===== src/rtl/uart_arb_pkg.sv =====
// Shared types and constants for the UART packet arbiter family.
// Optional tag-byte framing is enabled by defining UART_ARB_TAG_EN.
package uart_arb_pkg;

   typedef enum logic [1:0] {
      ST_IDLE = 2'd0,
      ST_TAG  = 2'd1,
      ST_XFER = 2'd2
   } arb_state_t;

   localparam logic [3:0] TAG_NIBBLE  = 4'hA;
   localparam int         ABORT_CNT_W = 16;

   // Index width for n sources, never narrower than one bit.
   function automatic int idx_w(input int n);
      if (n <= 2) return 1;
      return $clog2(n);
   endfunction

endpackage


===== src/rtl/rr_pick.sv =====
// Combinational round-robin picker: first set req bit at or above ptr, with wrap.
// Zero latency; no flow control, gnt is one-hot and vld flags any request.
module rr_pick
   import uart_arb_pkg::*;
#(
   parameter int N = 4,
   parameter int W = idx_w(N)
) (
   input  logic [N-1:0] req,
   input  logic [W-1:0] ptr,
   output logic [N-1:0] gnt,
   output logic         vld
);

   logic [W:0] idx;

   always_comb begin
      gnt = '0;
      vld = 1'b0;
      idx = '0;
      for (int k = 0; k < N; k++) begin
         idx = {1'b0, ptr} + (W+1)'(k);
         if (idx >= (W+1)'(N)) idx = idx - (W+1)'(N);
         if (!vld && req[idx[W-1:0]]) begin
            gnt[idx[W-1:0]] = 1'b1;
            vld             = 1'b1;
         end
      end
   end

endmodule


===== src/rtl/uart_tx_arbiter.sv =====
// Packet-level round-robin arbiter onto one UART byte stream, grant held until last byte or watchdog abort.
// Grant 1 cycle after req; bytes pass combinationally with src_rdy = tx_rdy for the granted source.
// UART_ARB_TAG_EN prefixes every packet with a {A, src} tag byte.
module uart_tx_arbiter
   import uart_arb_pkg::*;
#(
   parameter int N_SRC       = 4,
   parameter int TIMEOUT_CYC = 100000
) (
   input  logic                   clk,
   input  logic                   rst,
   input  logic [N_SRC-1:0]       req,
   input  logic [8*N_SRC-1:0]     src_byte,
   input  logic [N_SRC-1:0]       src_vld,
   input  logic [N_SRC-1:0]       src_last,
   output logic [N_SRC-1:0]       src_rdy,
   output logic [7:0]             tx_byte,
   output logic                   tx_vld,
   input  logic                   tx_rdy,
   output logic [N_SRC-1:0]       grant,
   output logic                   abort,
   output logic [ABORT_CNT_W-1:0] abort_cnt
);

   localparam int          IDX_W   = idx_w(N_SRC);
   localparam logic [31:0] WD_LAST = (TIMEOUT_CYC > 0) ? 32'(TIMEOUT_CYC - 1) : 32'd0;

   arb_state_t             state, state_nxt;
   logic [N_SRC-1:0]       grant_nxt;
   logic [IDX_W-1:0]       rr_ptr, rr_nxt;
   logic [31:0]            wd, wd_nxt;
   logic                   abort_nxt;
   logic [ABORT_CNT_W-1:0] cnt_nxt;

   logic [N_SRC-1:0]       pick_gnt;
   logic                   pick_vld;
   logic [IDX_W-1:0]       g_idx, g_inc;
   logic [7:0]             sel_byte;
   logic                   sel_vld, sel_last;

   rr_pick #(.N(N_SRC), .W(IDX_W)) u_pick (
      .req (req),
      .ptr (rr_ptr),
      .gnt (pick_gnt),
      .vld (pick_vld)
   );

   // Mux the granted source; grant is one-hot so a priority loop is exact.
   always_comb begin
      g_idx    = '0;
      sel_byte = '0;
      sel_vld  = 1'b0;
      sel_last = 1'b0;
      for (int i = 0; i < N_SRC; i++) begin
         if (grant[i]) begin
            g_idx    = IDX_W'(i);
            sel_byte = src_byte[8*i +: 8];
            sel_vld  = src_vld[i];
            sel_last = src_last[i];
         end
      end
   end

   assign g_inc = (g_idx == IDX_W'(N_SRC - 1)) ? '0 : g_idx + IDX_W'(1);

   always_comb begin
      state_nxt = state;
      grant_nxt = grant;
      rr_nxt    = rr_ptr;
      wd_nxt    = wd;
      abort_nxt = 1'b0;
      cnt_nxt   = abort_cnt;
      tx_byte   = '0;
      tx_vld    = 1'b0;
      src_rdy   = '0;

      case (state)
         ST_IDLE: begin
            if (pick_vld) begin
               grant_nxt = pick_gnt;
               wd_nxt    = '0;
`ifdef UART_ARB_TAG_EN
               state_nxt = ST_TAG;
`else
               state_nxt = ST_XFER;
`endif
            end
         end
`ifdef UART_ARB_TAG_EN
         ST_TAG: begin
            tx_byte = {TAG_NIBBLE, 4'(g_idx)};
            tx_vld  = 1'b1;
            if (tx_rdy) begin
               state_nxt = ST_XFER;
               wd_nxt    = '0;
            end
         end
`endif
         ST_XFER: begin
            tx_byte = sel_byte;
            tx_vld  = sel_vld;
            src_rdy = grant & {N_SRC{tx_rdy}};
            if (sel_vld && tx_rdy) begin
               wd_nxt = '0;
               if (sel_last) begin
                  state_nxt = ST_IDLE;
                  grant_nxt = '0;
                  rr_nxt    = g_inc;
               end
            end else if (!sel_vld && TIMEOUT_CYC != 0) begin
               // Valid-but-stalled cycles are UART backpressure and leave wd untouched.
               if (wd == WD_LAST) begin
                  abort_nxt = 1'b1;
                  if (abort_cnt != '1) cnt_nxt = abort_cnt + ABORT_CNT_W'(1);
                  state_nxt = ST_IDLE;
                  grant_nxt = '0;
                  rr_nxt    = g_inc;
               end else begin
                  wd_nxt = wd + 32'd1;
               end
            end
         end
         default: state_nxt = ST_IDLE;
      endcase
   end

   always_ff @(posedge clk) begin
      if (rst) begin
         state     <= ST_IDLE;
         grant     <= '0;
         rr_ptr    <= '0;
         wd        <= '0;
         abort     <= 1'b0;
         abort_cnt <= '0;
      end else begin
         state     <= state_nxt;
         grant     <= grant_nxt;
         rr_ptr    <= rr_nxt;
         wd        <= wd_nxt;
         abort     <= abort_nxt;
         abort_cnt <= cnt_nxt;
      end
   end

endmodule


===== config.mk =====
export PLATFORM = asap7
export DESIGN_NAME = uart_tx_arbiter
export DESIGN_NICKNAME = d
export VERILOG_FILES = /design/src/rtl/uart_arb_pkg.sv /design/src/rtl/rr_pick.sv /design/src/rtl/uart_tx_arbiter.sv
export SDC_FILE = /design/constraint.sdc
export NUM_CORES = 1
export LEC_CHECK = 0
export BUFFER_PORTS_ARGS = -buffer_cell BUFx2_ASAP7_75t_R
export CORE_ASPECT_RATIO = 0.7
export CORE_UTILIZATION = 59
export CORNER = BC
export DETAILED_ROUTE_END_ITERATION = 10
export PLACE_DENSITY = 0.82
export SLEW_MARGIN = 25
export SYNTH_ARGS = -nofsm -noshare
export SYNTH_HDL_FRONTEND = slang
export SYNTH_HIERARCHICAL = 1
export SYNTH_MINIMUM_KEEP_SIZE = 0
export SYNTH_SLANG_ARGS = --single-unit

===== constraint.sdc =====
# times in ps, capacitances in fF
create_clock -name clk -period 709 [get_ports clk]
set_clock_uncertainty 15 [all_clocks]
set_input_delay 70.9 -clock clk [delete_from_list [all_inputs] [get_ports clk]]
set_output_delay 70.9 -clock clk [all_outputs]
set_load 0.5 [all_outputs]

After elaboration in Yosys (flattened, before gate mapping)
Cells that the tools add are included.
- register bits: 57
- word-level logic and storage cells: 135
- add/sub/neg operators: 10
- magnitude comparators: 12
- equal/unequal tests: 11
- muxes and demuxes: 69
- bitwise logic cells: 7
- reductions and logical operators: 20
- operator list (kind ; count):
    $mux 32 ; 4
    $pmux 32 s2 ; 1
    $mux 4 ; 10
    $mux 8 ; 5
    $add 32x1->32 const B ; 1
    $eq 32x17->1 const B ; 1
    $mux 2 ; 16
    $mux 1 ; 23
    $add 16x1->16 const B ; 1
    $ne 16x16->1 const B ; 1
    $lt 2x3->1 const B ; 4
    $ne 3x3->1 const B ; 4
    $or 4x4->4 ; 3
    $reduce_and 4->1 ; 3
    $reduce_and 5->1 ; 2
    $ge 3x3->1 const B ; 3
    $bmux 1 s2 ; 4
    $demux 1 s2 ; 4
    $ge 2x1->1 const B ; 4
    $logic_and 1x1->1 ; 8
    $pmux 4 s2 ; 1
    $sub 2x1->2 const B ; 4
    $add 2x2->3 const B ; 2
    $and 4x4->4 ; 1
    12 further kinds ; 19

Longest topological paths before layout
Gate-level depths: netlist of run 1.
- depth in word-level cells: 16
- depth in mapped cells: 10
- gate-level depth less buffers: 6

Modules after synthesis
Netlist of run 1, hierarchy kept.
- by module, submodules not included (module ; instances ; cells an instance ; area each (µm²)):
    uart_tx_arbiter ; 1 ; 406 ; 50.505
    rr_pick ; 1 ; 20 ; 2.158

Least setup slack after synthesis of run 1
No wires, ideal clock.
- path kind: register -> register
- from: reg wd[4]
- to: reg wd[31]
- arrival: 248.3 ps
- data required time: 678.8 ps
- path slack: 430.5 ps
- cell stages (with the launch flop): 9
- buffers on the path: 2
- period minus slack after synthesis: 278.5 ps
- cell sequence: DFFHQNx1 -> OR5x1 -> BUFx3 -> OR5x1 -> BUFx6f -> OR4x1 -> OR5x1 -> OAI21x1 -> AND3x2
- longest elaborated chain between the ends: 5
- ends and longest elaborated chain (element ; RTL line ; text):
    start, declared ; uart_tx_arbiter.sv:31 ; logic [31:0] wd, wd_nxt;
    start signal, assigned ; uart_tx_arbiter.sv:139 ; wd <= wd_nxt;
    $add 32x1->32 ; uart_tx_arbiter.sv:119 ; wd_nxt = wd + 32'd1;
    $mux 32 ; uart_tx_arbiter.sv:112 ; if (wd == WD_LAST) begin
    $mux 32 ; uart_tx_arbiter.sv:110 ; end else if (!sel_vld && TIMEOUT_CYC != 0) begin
    $mux 32 ; uart_tx_arbiter.sv:103 ; if (sel_vld && tx_rdy) begin
    $pmux 32 s2 ; uart_tx_arbiter.sv:77 ; case (state)
Several ways; a longest one is shown, not always the timed one. The select of a mux whose other input is x is not followed.
A chain may end at the register's enable or synchronous reset.

Worst setup path after layout of run 1
- from: reg grant[2]
- to: reg wd[28]
- longest elaborated chain between the ends: 5
- ends and longest elaborated chain (element ; RTL line ; text):
    start, declared ; uart_tx_arbiter.sv:20 ; output logic [N_SRC-1:0] grant,
    start signal, assigned ; uart_tx_arbiter.sv:137 ; grant <= grant_nxt;
    $mux 1 * (2 in series) ; uart_tx_arbiter.sv:55 ; if (grant[i]) begin
    $logic_and 1x1->1 ; uart_tx_arbiter.sv:103 ;
    $ne 3x3->1 (no line) or $mux 32 (tied branches) ; - ;
    $reduce_and 4->1 (no line) or $pmux 32 s2 (tied branches) ; - ;
Every way passes the cells marked *; elsewhere a longest branch is shown, timed or not.

==> results of run 1 <==
[sequential cells by signal, indices dropped and copies added, names as in the netlist]
signal and flops:
wd 32, abort_cnt 16, grant 4, rr_ptr 2
abort 1, state 1
[worst max path at each step]
stage,startpoint,to,slack (ps),cells past startpoint
final,grant[2]$_SDFFE_PP0P_,wd[28]$_SDFFE_PP0P_,305,7
after global routing,state[1]$_SDFFE_PP0P_,wd[28]$_SDFFE_PP0P_,292,7
after CTS,state[1]$_SDFFE_PP0P_,wd[28]$_SDFFE_PP0P_,308,7
after detailed placement,state[1]$_SDFFE_PP0P_,wd[28]$_SDFFE_PP0P_,309,7
after global placement,src_vld[1],wd[28]$_SDFFE_PP0P_,314,8
after floorplan,wd[4]$_SDFFE_PP0P_,wd[31]$_SDFFE_PP0P_,430,8
[layer usage]
metal,routed length [µm],GRT usage (%),vias to the layer above
M7,0,0,-
M6,0,0,0
M5,76,3.85,0
M4,125,2.97,73
M3,493,18.7,341
M2,435,25.2,2313
M1,-,-,1701
[where the power goes]
| group | leakage [nW] | total, W | internal (W) | switching [W] |
|---|---|---|---|---|
| clock | 0.924 | 0.0000780 | 0.0000395 | 0.0000385 |
| sequential | 9.22 | 0.000121 | 0.000119 | 0.00000167 |
| combinational | 27.6 | 0.0000358 | 0.0000160 | 0.0000198 |
[cell usage after synthesis, types with 4 or more instances]
cell type             number
DFFHQNx1_ASAP7_75t_R      56
INVx1_ASAP7_75t_R         41
OA211x2_ASAP7_75t_R       35
OAI21x1_ASAP7_75t_R       28
AND3x1_ASAP7_75t_R        26
AO21x1_ASAP7_75t_R        23
NOR2x1_ASAP7_75t_R        23
BUFx2_ASAP7_75t_R         22
OR3x1_ASAP7_75t_R         22
OA21x2_ASAP7_75t_R        16
OR4x1_ASAP7_75t_R         16
AND2x2_ASAP7_75t_R        14
AND4x1_ASAP7_75t_R        13
OR2x2_ASAP7_75t_R         10
NAND2x1_ASAP7_75t_R        9
AO221x1_ASAP7_75t_R        8
OR5x1_ASAP7_75t_R          8
AO32x1_ASAP7_75t_R         6
AOI21x1_ASAP7_75t_R        6
AND5x1_ASAP7_75t_R         4
AOI211x1_ASAP7_75t_R       4
BUFx3_ASAP7_75t_R          4
NAND3x1_ASAP7_75t_R        4
OAI22x1_ASAP7_75t_R        4
[cell type report]
cell class	count	share of cell area [%]
Clock buffer	8	1.86
Tap cell	56	2.77
Sequential cell	56	27.7
Inverter	42	3.22
Multi-Input combinational cell	299	54.4
Timing Repair Buffer	81	10.0
[cells by family after synthesis]
logic type | count (synthesis) | share of synthesized area [%]
xor gates and xnor gates | 1 | 0.305
AOI/OAI and AO/OA | 137 | 30.9
DFF | 56 | 31.0
buffers and inverters | 71 | 8.14
and+or+nand+nor | 161 | 29.7
[per-stage QoR]
step	hold WS (ps)	worst slack (ps)	util (%)	cells
5_1_grt	29.3	292	69.4	542
3_3_place_gp	25.9	314	68.1	534
2_1_floorplan	24.1	430	-	426
3_5_place_dp	26.8	309	68.1	534
4_1_cts	27.2	308	69.4	542
6_report	27.7	305	69.4	542
==> results by group, run 1 <==
Status
  – Run status: finished clean

Pwr
  – Static Leak: roughly 38 nW
  – Worst vdd ir: between 0.002 and 0.003 V
  – Cell area power density: 3990 nW/µm²
  – Post-route total power: 0.000235 W

Layout
  – Multi-input gate area in the final layout: 32.0 µm²
  – Total Nets Final: ~530
  – Storage cell area: 16.3 µm²
  – Commonest cells after routing, fill and taps aside: BUFx2_ASAP7_75t_R, DFFHQNx1_ASAP7_75t_R, INVx1_ASAP7_75t_R, OA211x2_ASAP7_75t_R, OAI21x1_ASAP7_75t_R
  – Number of fill cells: 476
  – Ratio of cells with drive above 1 in the final layout: between 30 and 40%
  – Total non-filler cell area in the finished layout: approximately 60 µm²
  – Area growth from synthesis to final layout: 11.9%
  – Antenna Diode Count: 0
  – Leading cell type in the layout, fill and taps excluded: BUFx2_ASAP7_75t_R

Synth
  – Proportion of netlist area held by the largest area contributor: a little under a third
  – Ys flop type: DFFHQNx1_ASAP7_75t_R
  – Leading post-synthesis cells by cell area: DFFHQNx1_ASAP7_75t_R, OA211x2_ASAP7_75t_R, OAI21x1_ASAP7_75t_R
  – Mean area per synthesized cell: 0.124 µm²
  – Synthesized Nets: between 400 and 500
  – Seq/Total Area, Yosys: 31.0%
  – Number of different library cells in the post-synthesis netlist: 38
  – Cell accounting for the most synthesized area: DFFHQNx1_ASAP7_75t_R
  – Proportion of synthesized flip-flops having asynchronous set or reset: 0%
  – Post-synthesis sequential element count: 56
  – Synth Cell Area: 52.7 µm²
  – YS warnings: 33
  – Number of instances in the synthesized netlist: 426

Placement
  – Port Buffers: 80
  – Placed Instance Area: around 58 µm²
  – Gp weighted congestion: 0.569
  – Detailed placer's ending HPWL: just under 900 µm

Route
  – Starting DRC count in detailed routing: 175
  – Number of DRC violations after detailed routing: 0
  – Drt via density: roughly 8
  – Pre-Repair DR Iteration Count: 4
  – Remaining antenna violation count after routing: 0
  – Via count: 4,428
  – WL final: between 1 and 1.5 mm
  – Wire length per cell after detailed routing: 2.09 µm

Hold path
  – Hold Path End: wd[2]$_SDFFE_PP0P_
  – Startpoint of the lowest-slack hold path: wd[2]$_SDFFE_PP0P_
  – WHS Path Cells: 1
  – Path class of the lowest-slack min-delay path: flip-flop to flip-flop

Die
  – Core Rows: 28
  – Starting Density: 62.0%
  – Total die area: about 130 µm²
  – Chip height: 9.90 µm
  – I/O Pins: 81
  – Area of the core region: about 85 µm²
  – Width of the die: 13.3 µm

GRT
  – Leftover overflow at the end of global routing: 0
  – Tot GR Track Use: 10.4%
  – Vias in the first global route: 3,926
  – Largest net degree at the start of global routing: 26
  – First-pass GRT wire length: 1.82 mm

STA
  – Worst Tran Pin Value: 199 ps
  – Final setup TNS: 0 ps
  – Final Setup Violations: 0
  – Maximum achievable frequency: approximately 2.5 GHz
  – Part of the cycle the worst path needs: 57.0%
  – Unrepaired setup endpoints after global routing: no
  – Clock period minus worst slack: 404 ps
  – Final hold violations: 0
  – Max Transition Viols Final: 0
  – Headroom to the max-slew limit: 37.9%

Clock network
  – TritonCTS clock tree: done
  – Clock Tree Buf Depth: 2
  – Clock input transition at the sequential cells of the worst setup and hold paths: 22 ps
  – TritonCTS buffer count: 5
  – Clock sink count: 56
  – Setup fix buffers added after clock tree synthesis: 0
  – Root buf cell: BUFx4_ASAP7_75t_R
  – H-tree depth: 2
  – Hold-fix buffers at CTS: 0
  – Worst skew pair latency: 46 ps
  – Post-CTS sizing: 0

Setup path
  – Critical path class: flip-flop to flip-flop
  – Worst endpoint data arrival time: roughly 430 ps
  – Critical path peak fanout: 25
  – Required time of the worst setup path: 730 ps
  – Category of cells accounting for the largest share of critical-path delay: compound AO/OA/AOI/OAI gates
  – Worst reg2reg setup slack: 305 ps
  – Crit-path slowest cell: AOI211x1_ASAP7_75t_R
  – Cells on worst reg2reg path: 7
  – Startpoint type of the worst setup path: flip-flop
  – Endpoint of the worst-slack reg-to-reg timing path: wd[28]$_SDFFE_PP0P_
  – Top cell by count, worst path: OR4x1_ASAP7_75t_R
  – Startpoint of the most critical register-to-register path: grant[2]$_SDFFE_PP0P_
  – Cell chain of the critical path: INVx1 > OR4x1 > AO32x1 > AOI211x1 > BUFx3 > OR4x1 > AOI21x1
  – Buf/Inv on CP: 2
  – Crit end category: flip-flop
  – CP peak stage delay: between 100 and 150 ps

Run
  – Max-cap viol count: 0
No activity file was read; power rests on OpenSTA's default activity.
==> inputs of run 2 (changes only) <==
- ABC_AREA: default -> 1
- PLACE_DENSITY: 0.82 -> 0.8
- clock period: 709 -> 420 ps (I/O delays scaled with it)
==> run 2 against run 1 <==
Synthesized cell count grew 68%. Clock power grew 110%. Global-route usage grew 0.30 points. Highest routed layer unchanged. Critical endpoint is now tx_vld. Cell count grew 56%. Combinational power grew to 3.3 times the previous value. Largest cell class unchanged. Hold slack lost 6.5 ps. Design area grew 46%. Critical path depth shrank 1. First-iteration DRC count shrank 38%.
==> results by group, run 2 <==
Status
  – Run status: finished clean

Clock network
  – Worst skew pair latency: 46 ps (about the same)
  – TritonCTS buffer count: 5 (unchanged)
  – Hold-fix buffers at CTS: 0 (unchanged)
  – Clock input transition at the sequential cells of the worst setup and hold paths: 24 ps (about the same)
  – Root buf cell: BUFx4_ASAP7_75t_R
  – TritonCTS clock tree: done
  – Setup fix buffers added after clock tree synthesis: 0 (unchanged)
  – Clock Tree Buf Depth: 2 (unchanged)
  – Clock sink count: 56 (unchanged)
  – H-tree depth: 2 (unchanged)
  – Post-CTS sizing: 0 (unchanged)

Setup path
  – Cell chain of the critical path: INVx1 > AOI21x1 > OAI21x1 > OAI21x1 > NOR2x1 > BUFx2
  – Crit-path slowest cell: DFFHQNx1_ASAP7_75t_R
  – Cells on worst reg2reg path: 9 (+2)
  – CP peak stage delay: 76 ps (-25 ps)
  – Buf/Inv on CP: 2 (unchanged)
  – Worst endpoint data arrival time: 268 ps (-157 ps)
  – Crit end category: output port
  – Top cell by count, worst path: OAI21x1_ASAP7_75t_R
  – Logic depth of the worst path, buffers included: 6 (-1)
  – Startpoint of the most critical register-to-register path: grant[3]$_SDFFE_PP0P_
  – Startpoint type of the worst setup path: flip-flop
  – Last element of the critical path: tx_vld
  – Launching element of the worst setup path: grant[3]$_SDFFE_PP0P_
  – Category of cells accounting for the largest share of critical-path delay: flip-flops
  – Required time of the worst setup path: 363 ps (-367 ps)
  – Worst reg2reg setup slack: 95 ps (-210 ps)
  – Critical path class: flip-flop to output port
  – Critical path peak fanout: 15 (-40%)
  – Endpoint of the worst-slack reg-to-reg timing path: wd[6]$_SDFFE_PP0P_

Route
  – WL final: 1.57 mm (+39%)
  – Drt via density: 6.87 (-16%)
  – Remaining antenna violation count after routing: 0 (unchanged)
  – Starting DRC count in detailed routing: 108 (-38%)
  – Detail Route M3 WL: 707 µm (+43%)
  – Via count: 5,825 (+32%)
  – Number of DRC violations after detailed routing: 0 (unchanged)
  – Highest routed layer: M5
  – Total routed wire length on the M2 layer: 615 µm (+41%)
  – Pre-Repair DR Iteration Count: 4 (unchanged)
  – Wire length per cell after detailed routing: 1.85 µm (-11%)
  – Routed M4 length: 216 µm (+73%)

Layout
  – Non-Filler Instances: 848 (+56%)
  – Leading cell type in the layout, fill and taps excluded: NAND2x1_ASAP7_75t_R
  – Registers with the most flip-flops: wd: 32 flops, abort_cnt: 16 flops, grant: 4 flops
  – Most flop-heavy register: wd
  – Storage cell area: 16.3 µm² (unchanged)
  – Area growth from synthesis to final layout: 8.93%
  – Number of flip-flops in the largest register: 32 (unchanged)
  – Number of fill cells: 700 (+47%)
  – Ratio of cells with drive above 1 in the final layout: 20.4% (-17 points)
  – Commonest cells after routing, fill and taps aside: NAND2x1_ASAP7_75t_R, NOR2x1_ASAP7_75t_R, INVx1_ASAP7_75t_R, BUFx2_ASAP7_75t_R, AOI21x1_ASAP7_75t_R
  – Antenna Diode Count: 0 (unchanged)
  – Multi-input gate area in the final layout: 54.9 µm² (+71%)
  – Total Nets Final: 824 (+55%)

Synth
  – Seq/Total Area, Yosys: 20.7% (-10 points)
  – Post-synthesis sequential element count: 56 (unchanged)
  – Cell accounting for the most synthesized area: DFFHQNx1_ASAP7_75t_R
  – Synthesized Nets: 764 (+62%)
  – Mean area per synthesized cell: 0.110 µm² (-11%)
  – YS warnings: 33 (unchanged)
  – Top cells by instance count after synthesis: NAND2x1_ASAP7_75t_R, NOR2x1_ASAP7_75t_R, INVx1_ASAP7_75t_R
  – Number of different library cells in the post-synthesis netlist: 30 (-21%)
  – Number of instances in the synthesized netlist: 717 (+68%)
  – Leading post-synthesis cells by cell area: DFFHQNx1_ASAP7_75t_R, NAND2x1_ASAP7_75t_R, NOR2x1_ASAP7_75t_R
  – Proportion of netlist area held by the largest area contributor: 20.7% (-10 points)
  – Synth Cell Area: 78.7 µm² (+49%)
  – Most frequent cell after synthesis: NAND2x1_ASAP7_75t_R
  – Ys flop type: DFFHQNx1_ASAP7_75t_R
  – Proportion of synthesized flip-flops having asynchronous set or reset: 0% (unchanged)

STA
  – Final hold violations: 0 (unchanged)
  – Final Setup Violations: 0 (unchanged)
  – Unrepaired setup endpoints after global routing: no
  – Part of the cycle the worst path needs: roughly 77%
  – Maximum achievable frequency: 3.07 GHz
  – Final setup TNS: 0 ps (unchanged)
  – Worst Tran Pin Value: 198 ps (-0.950 ps)
  – Max Transition Viols Final: 0 (unchanged)
  – Hold Slack: 21.2 ps (-6.54 ps)
  – Headroom to the max-slew limit: 38.2% (+0.30 points)
  – Clock period minus worst slack: 325 ps

Hold path
  – Path class of the lowest-slack min-delay path: flip-flop to flip-flop

GRT
  – Largest net degree at the start of global routing: 36 (+38%)
  – First-pass GRT wire length: 2.58 mm (+42%)
  – Vias in the first global route: 5,604 (+43%)
  – Leftover overflow at the end of global routing: 0 (unchanged)
  – Tot GR Track Use: 10.7% (+0.30 points)

Run
  – Max-cap viol count: 0 (unchanged)

Die
  – Area of the core region: 130 µm² (+53%)
  – Width of the die: 15.8 µm (+19%)
  – Starting Density: 60.5% (-1.5 points)
  – Core Rows: 35 (+25%)
  – I/O Pins: 81 (unchanged)
  – Total die area: 184 µm² (+40%)
  – Chip height: 11.7 µm (+18%)

Placement
  – Gp weighted congestion: 0.569 (about the same)
  – Detailed placer's ending HPWL: 1.26 mm (+44%)
  – Cell count after placement: 840 (+57%)
  – Port Buffers: 80 (unchanged)

Pwr
  – Cell area power density: 5760 nW/µm² (+45%)
  – Worst vdd ir: 0.00232 V (-15%)
  – Static Leak: 52.3 nW (+39%)
-- run 2: metal layers --
metal	track usage, %	up-vias
M1	-	2361
M2	25.9	3072
M7	0	-
M3	19.7	360
M5	1.78	0
M4	4.62	32
M6	0	0
-- run 2: where the power goes --
part | internal [W] | switching [W] | total [W]
registers | 0.000203 | 0.00000475 | 0.000208
clock network | 0.0000978 | 0.0000694 | 0.000167
logic | 0.0000433 | 0.0000753 | 0.000119
-- run 2: layout make-up --
class / count / area share [%]
Sequential cell: 56 / 19.0
Inverter: 105 / 5.44
Timing Repair Buffer: 85 / 7.31
Multi-Input combinational cell: 524 / 64.1
Tap cell: 70 / 2.38
Clock buffer: 8 / 1.75
-- run 2: worst min-delay path by stage --
stage                           start                endpoint  slack (ps)  depth (start not counted)
6_report       rr_ptr[1]$_SDFFE_PP0P_  rr_ptr[1]$_SDFFE_PP0P_          21                          1
5_1_grt        rr_ptr[0]$_SDFFE_PP0P_  rr_ptr[0]$_SDFFE_PP0P_          23                          1
4_1_cts        rr_ptr[0]$_SDFFE_PP0P_  rr_ptr[0]$_SDFFE_PP0P_          21                          1
3_5_place_dp   rr_ptr[1]$_SDFFE_PP0P_  rr_ptr[1]$_SDFFE_PP0P_          20                          1
3_3_place_gp   rr_ptr[1]$_SDFFE_PP0P_  rr_ptr[1]$_SDFFE_PP0P_          20                          1
2_1_floorplan  rr_ptr[0]$_SDFFE_PP0P_  rr_ptr[0]$_SDFFE_PP0P_          19                          1
-- run 2: through the flow --
stage	power [W]	utilization (%)	setup WS (ps)	cell area, µm²
5_1_grt	0.000506	65.9	79.2	85.7
2_1_floorplan	0.000313	-	173	78.7
3_3_place_gp	0.000333	64.7	109	84.2
3_5_place_dp	0.000335	64.7	102	84.2
4_1_cts	0.000495	65.9	93.5	85.7
6_report	0.000494	65.9	94.6	85.7
-- run 2: logic make-up (layout without fill, tap and decap cells) --
logic type      after synthesis  after routing  synth area share (%)
simple gates                362            362                  45.3
xor+xnor                     13             13                  2.67
flops                        56             56                  20.7
buf+inv                     137            198                  9.46
compound gates              149            149                  21.8
==> inputs of run 3 (changes only) <==
- CORE_UTILIZATION: 59 -> 54
- PLACE_DENSITY: 0.8 -> 0.77
- clock period: 420 -> 270 ps (I/O delays scaled with it)
==> run 3 against run 2 <==
Clock-buffer cell count is the same. Combinational power grew 62%. Critical path depth is the same. Sequential cell count is the same. Register-to-register slack lost 81 ps. Global-route usage shrank 0.64 points. Die area grew 7.8%. Setup slack lost 82 ps. Non-clock buffer count grew 15. Wire length grew 0.38%. Total power grew 57%.
==> results by group, run 3 (synthesized netlist as in run 2, its figures left out) <==
Status
  – Run status: finished clean

STA
  – Worst path setup slack after routing: 12.4 ps (-82.2 ps)
  – Clock period minus worst slack: roughly 260 ps
  – Final hold violations: 0 (unchanged)
  – Final Setup Violations: 0 (unchanged)
  – Part of the cycle the worst path needs: 95.4%
  – Final setup TNS: 0 ps (unchanged)
  – Worst Tran Pin Value: 115 ps (-83.2 ps)
  – Unrepaired setup endpoints after global routing: no
  – Headroom to the max-slew limit: 64.2% (+26 points)
  – Maximum achievable frequency: 3.88 GHz
  – Max Transition Viols Final: 0 (unchanged)

Route
  – Starting DRC count in detailed routing: 103 (-4.6%)
  – WL final: 1.57 mm (+0.38%)
  – Drt via density: 6.78 (-1.3%)
  – Remaining antenna violation count after routing: 0 (unchanged)
  – Via count: 5,877 (+0.89%)
  – Pre-Repair DR Iteration Count: 4 (unchanged)
  – Number of DRC violations after detailed routing: 0 (unchanged)
  – Wire length per cell after detailed routing: 1.81 µm (-1.8%)

Placement
  – Gp weighted congestion: 0.587 (+3.3%)
  – Pre-CTS WS: 15.0 ps (-87.0 ps)
  – Port Buffers: 80 (unchanged)
  – Detailed placer's ending HPWL: 1.25 mm (-0.46%)
  – Placed Instance Area: 85.8 µm² (+1.9%)

Setup path
  – Worst endpoint data arrival time: 216 ps (-53 ps)
  – Startpoint type of the worst setup path: flip-flop
  – Critical path peak fanout: 12 (-3)
  – Category of cells accounting for the largest share of critical-path delay: buffers and inverters
  – Crit-path slowest cell: DFFHQNx1_ASAP7_75t_R
  – Top cell by count, worst path: BUFx3_ASAP7_75t_R
  – Critical path class: flip-flop to output port
  – Required time of the worst setup path: 228 ps (-135 ps)
  – Cell chain of the critical path: BUFx3 > INVx1 > BUFx3 > AO221x1 > OA211x2 > BUFx2
  – Buf/Inv on CP: 4 (+2)
  – Crit end category: output port
  – CP peak stage delay: 44 ps (-31 ps)

Die
  – Core Rows: 37 (+5.7%)
  – Area of the core region: 143 µm² (+10%)
  – Width of the die: 16.4 µm (+4.0%)
  – Starting Density: 54.9% (-5.6 points)
  – Total die area: 199 µm² (+7.8%)
  – Chip height: 12.1 µm (+3.7%)
  – I/O Pins: 81 (unchanged)

Hold path
  – Path class of the lowest-slack min-delay path: input pin to flip-flop

Layout
  – Ratio of cells with drive above 1 in the final layout: 21.9% (+1.5 points)
  – Registers with the most flip-flops: wd: 32 flops, abort_cnt: 16 flops, grant: 4 flops
  – Commonest cells after routing, fill and taps aside: NAND2x1_ASAP7_75t_R, NOR2x1_ASAP7_75t_R, INVx1_ASAP7_75t_R, BUFx2_ASAP7_75t_R, AOI21x1_ASAP7_75t_R
  – Number of flip-flops in the largest register: 32 (unchanged)
  – Area growth from synthesis to final layout: 11.0%
  – Antenna Diode Count: 0 (unchanged)
  – Most flop-heavy register: wd
  – Leading cell type in the layout, fill and taps excluded: NAND2x1_ASAP7_75t_R
  – Total Nets Final: 839 (+1.8%)
  – Total non-filler cell area in the finished layout: 87.3 µm² (+1.9%)

Clock network
  – Setup fix buffers added after clock tree synthesis: 0 (unchanged)
  – Root buf cell: BUFx4_ASAP7_75t_R
  – TritonCTS buffer count: 5 (unchanged)
  – TritonCTS clock tree: done
  – Hold-fix buffers at CTS: 0 (unchanged)
  – Worst skew pair latency: 47 ps (about the same)
  – H-tree depth: 2 (unchanged)
  – Clock Tree Buf Depth: 2 (unchanged)
  – Post-CTS sizing: 0 (unchanged)
  – Clock input transition at the sequential cells of the worst setup and hold paths: 23 ps (about the same)
  – Clock sink count: 56 (unchanged)

Pwr
  – Pint: 0.000539 W (+56%)
  – Cell area power density: 8900 nW/µm² (+55%)
  – Relative contribution of combinational cells to total power: 24.8% (+0.8 points)
  – Static Leak: 54.4 nW (+4.1%)
  – Switching power summed over all nets: 0.000239 W (+60%)
  – Sequential Power Share: 41.2% (-0.9 points)
  – Power share of the clock group: 34.0% (about the same)
  – Net switching fraction of the power: 30.7% (+0.43 points)
  – Worst vdd ir: 0.00326 V (+40%)

GRT
  – Leftover overflow at the end of global routing: 0 (unchanged)
  – Largest net degree at the start of global routing: 36 (unchanged)
  – Tot GR Track Use: 10.0% (-0.64 points)
  – Vias in the first global route: 5,646 (+0.75%)
  – First-pass GRT wire length: 2.62 mm (+1.4%)

Run
  – Max-cap viol count: 0 (unchanged)
run 3: changes by cell type in the layout (fill, tap and decap cells not counted):
cell and delta:
BUFx3_ASAP7_75t_R +12, BUFx6f_ASAP7_75t_R +3
run 3: final cells by class:
cell class	instances	area (µm²)
Timing Repair Buffer	100	7.76
Multi-Input combinational cell	524	54.9
Clock buffer	8	1.50
Sequential cell	56	16.3
Fill cell	757	56.1
Tap cell	74	2.16
Inverter	105	4.67
run 3: final timing paths:
| path | from | endpoint | slack (ps) | cells after the start |
|---|---|---|---|---|
| setup / recovery | grant[2]$_SDFFE_PP0P_ | tx_byte[3] | 12 | 6 |
| hold reg to reg | rr_ptr[0]$_SDFFE_PP0P_ | rr_ptr[0]$_SDFFE_PP0P_ | 21 | 1 |
| hold / removal | rst | wd[0]$_SDFFE_PP0P_ | 9 | 5 |
| setup reg to reg | rr_ptr[0]$_SDFFE_PP0P_ | wd[11]$_SDFFE_PP0P_ | 14 | 12 |
run 3: metal layers:
layer,routed length (µm),up-vias,GRT usage (%)
M4,177,38,3.34
M2,646,3116,25.1
M7,0,-,0
M1,-,2391,-
M5,31,0,2.06
M3,718,332,18.5
M6,0,0,0
run 3: worst min-delay path, delay by kind of cell:
kind	cells	cell delay, ps
compound gates	2	17
buf+inv	3	39
run 3: per-stage QoR:
| stage | util, % | std cells | power [W] | hold WS [ps] |
|---|---|---|---|---|
| 3_3_place_gp | 59.8 | 859 | 0.000523 | 19.8 |
| 4_1_cts | 60.9 | 867 | 0.000780 | 8.20 |
| 3_5_place_dp | 59.8 | 859 | 0.000526 | 20.2 |
| 6_report | 60.9 | 867 | 0.000777 | 8.60 |
| 5_1_grt | 60.9 | 867 | 0.000797 | 7.52 |
| 2_1_floorplan | - | 717 | 0.000486 | 19.0 |
run 3: power groups by stage:
stage | Clock, W | Sequential, W | Combinational (W)
finish | 0.000264 | 0.000320 | 0.000193
global route | 0.000276 | 0.000320 | 0.000201
CTS | 0.000267 | 0.000320 | 0.000193
detailed placement | 0 | 0.000333 | 0.000193
global placement | 0 | 0.000333 | 0.000190
floorplan | 0 | 0.000332 | 0.000154
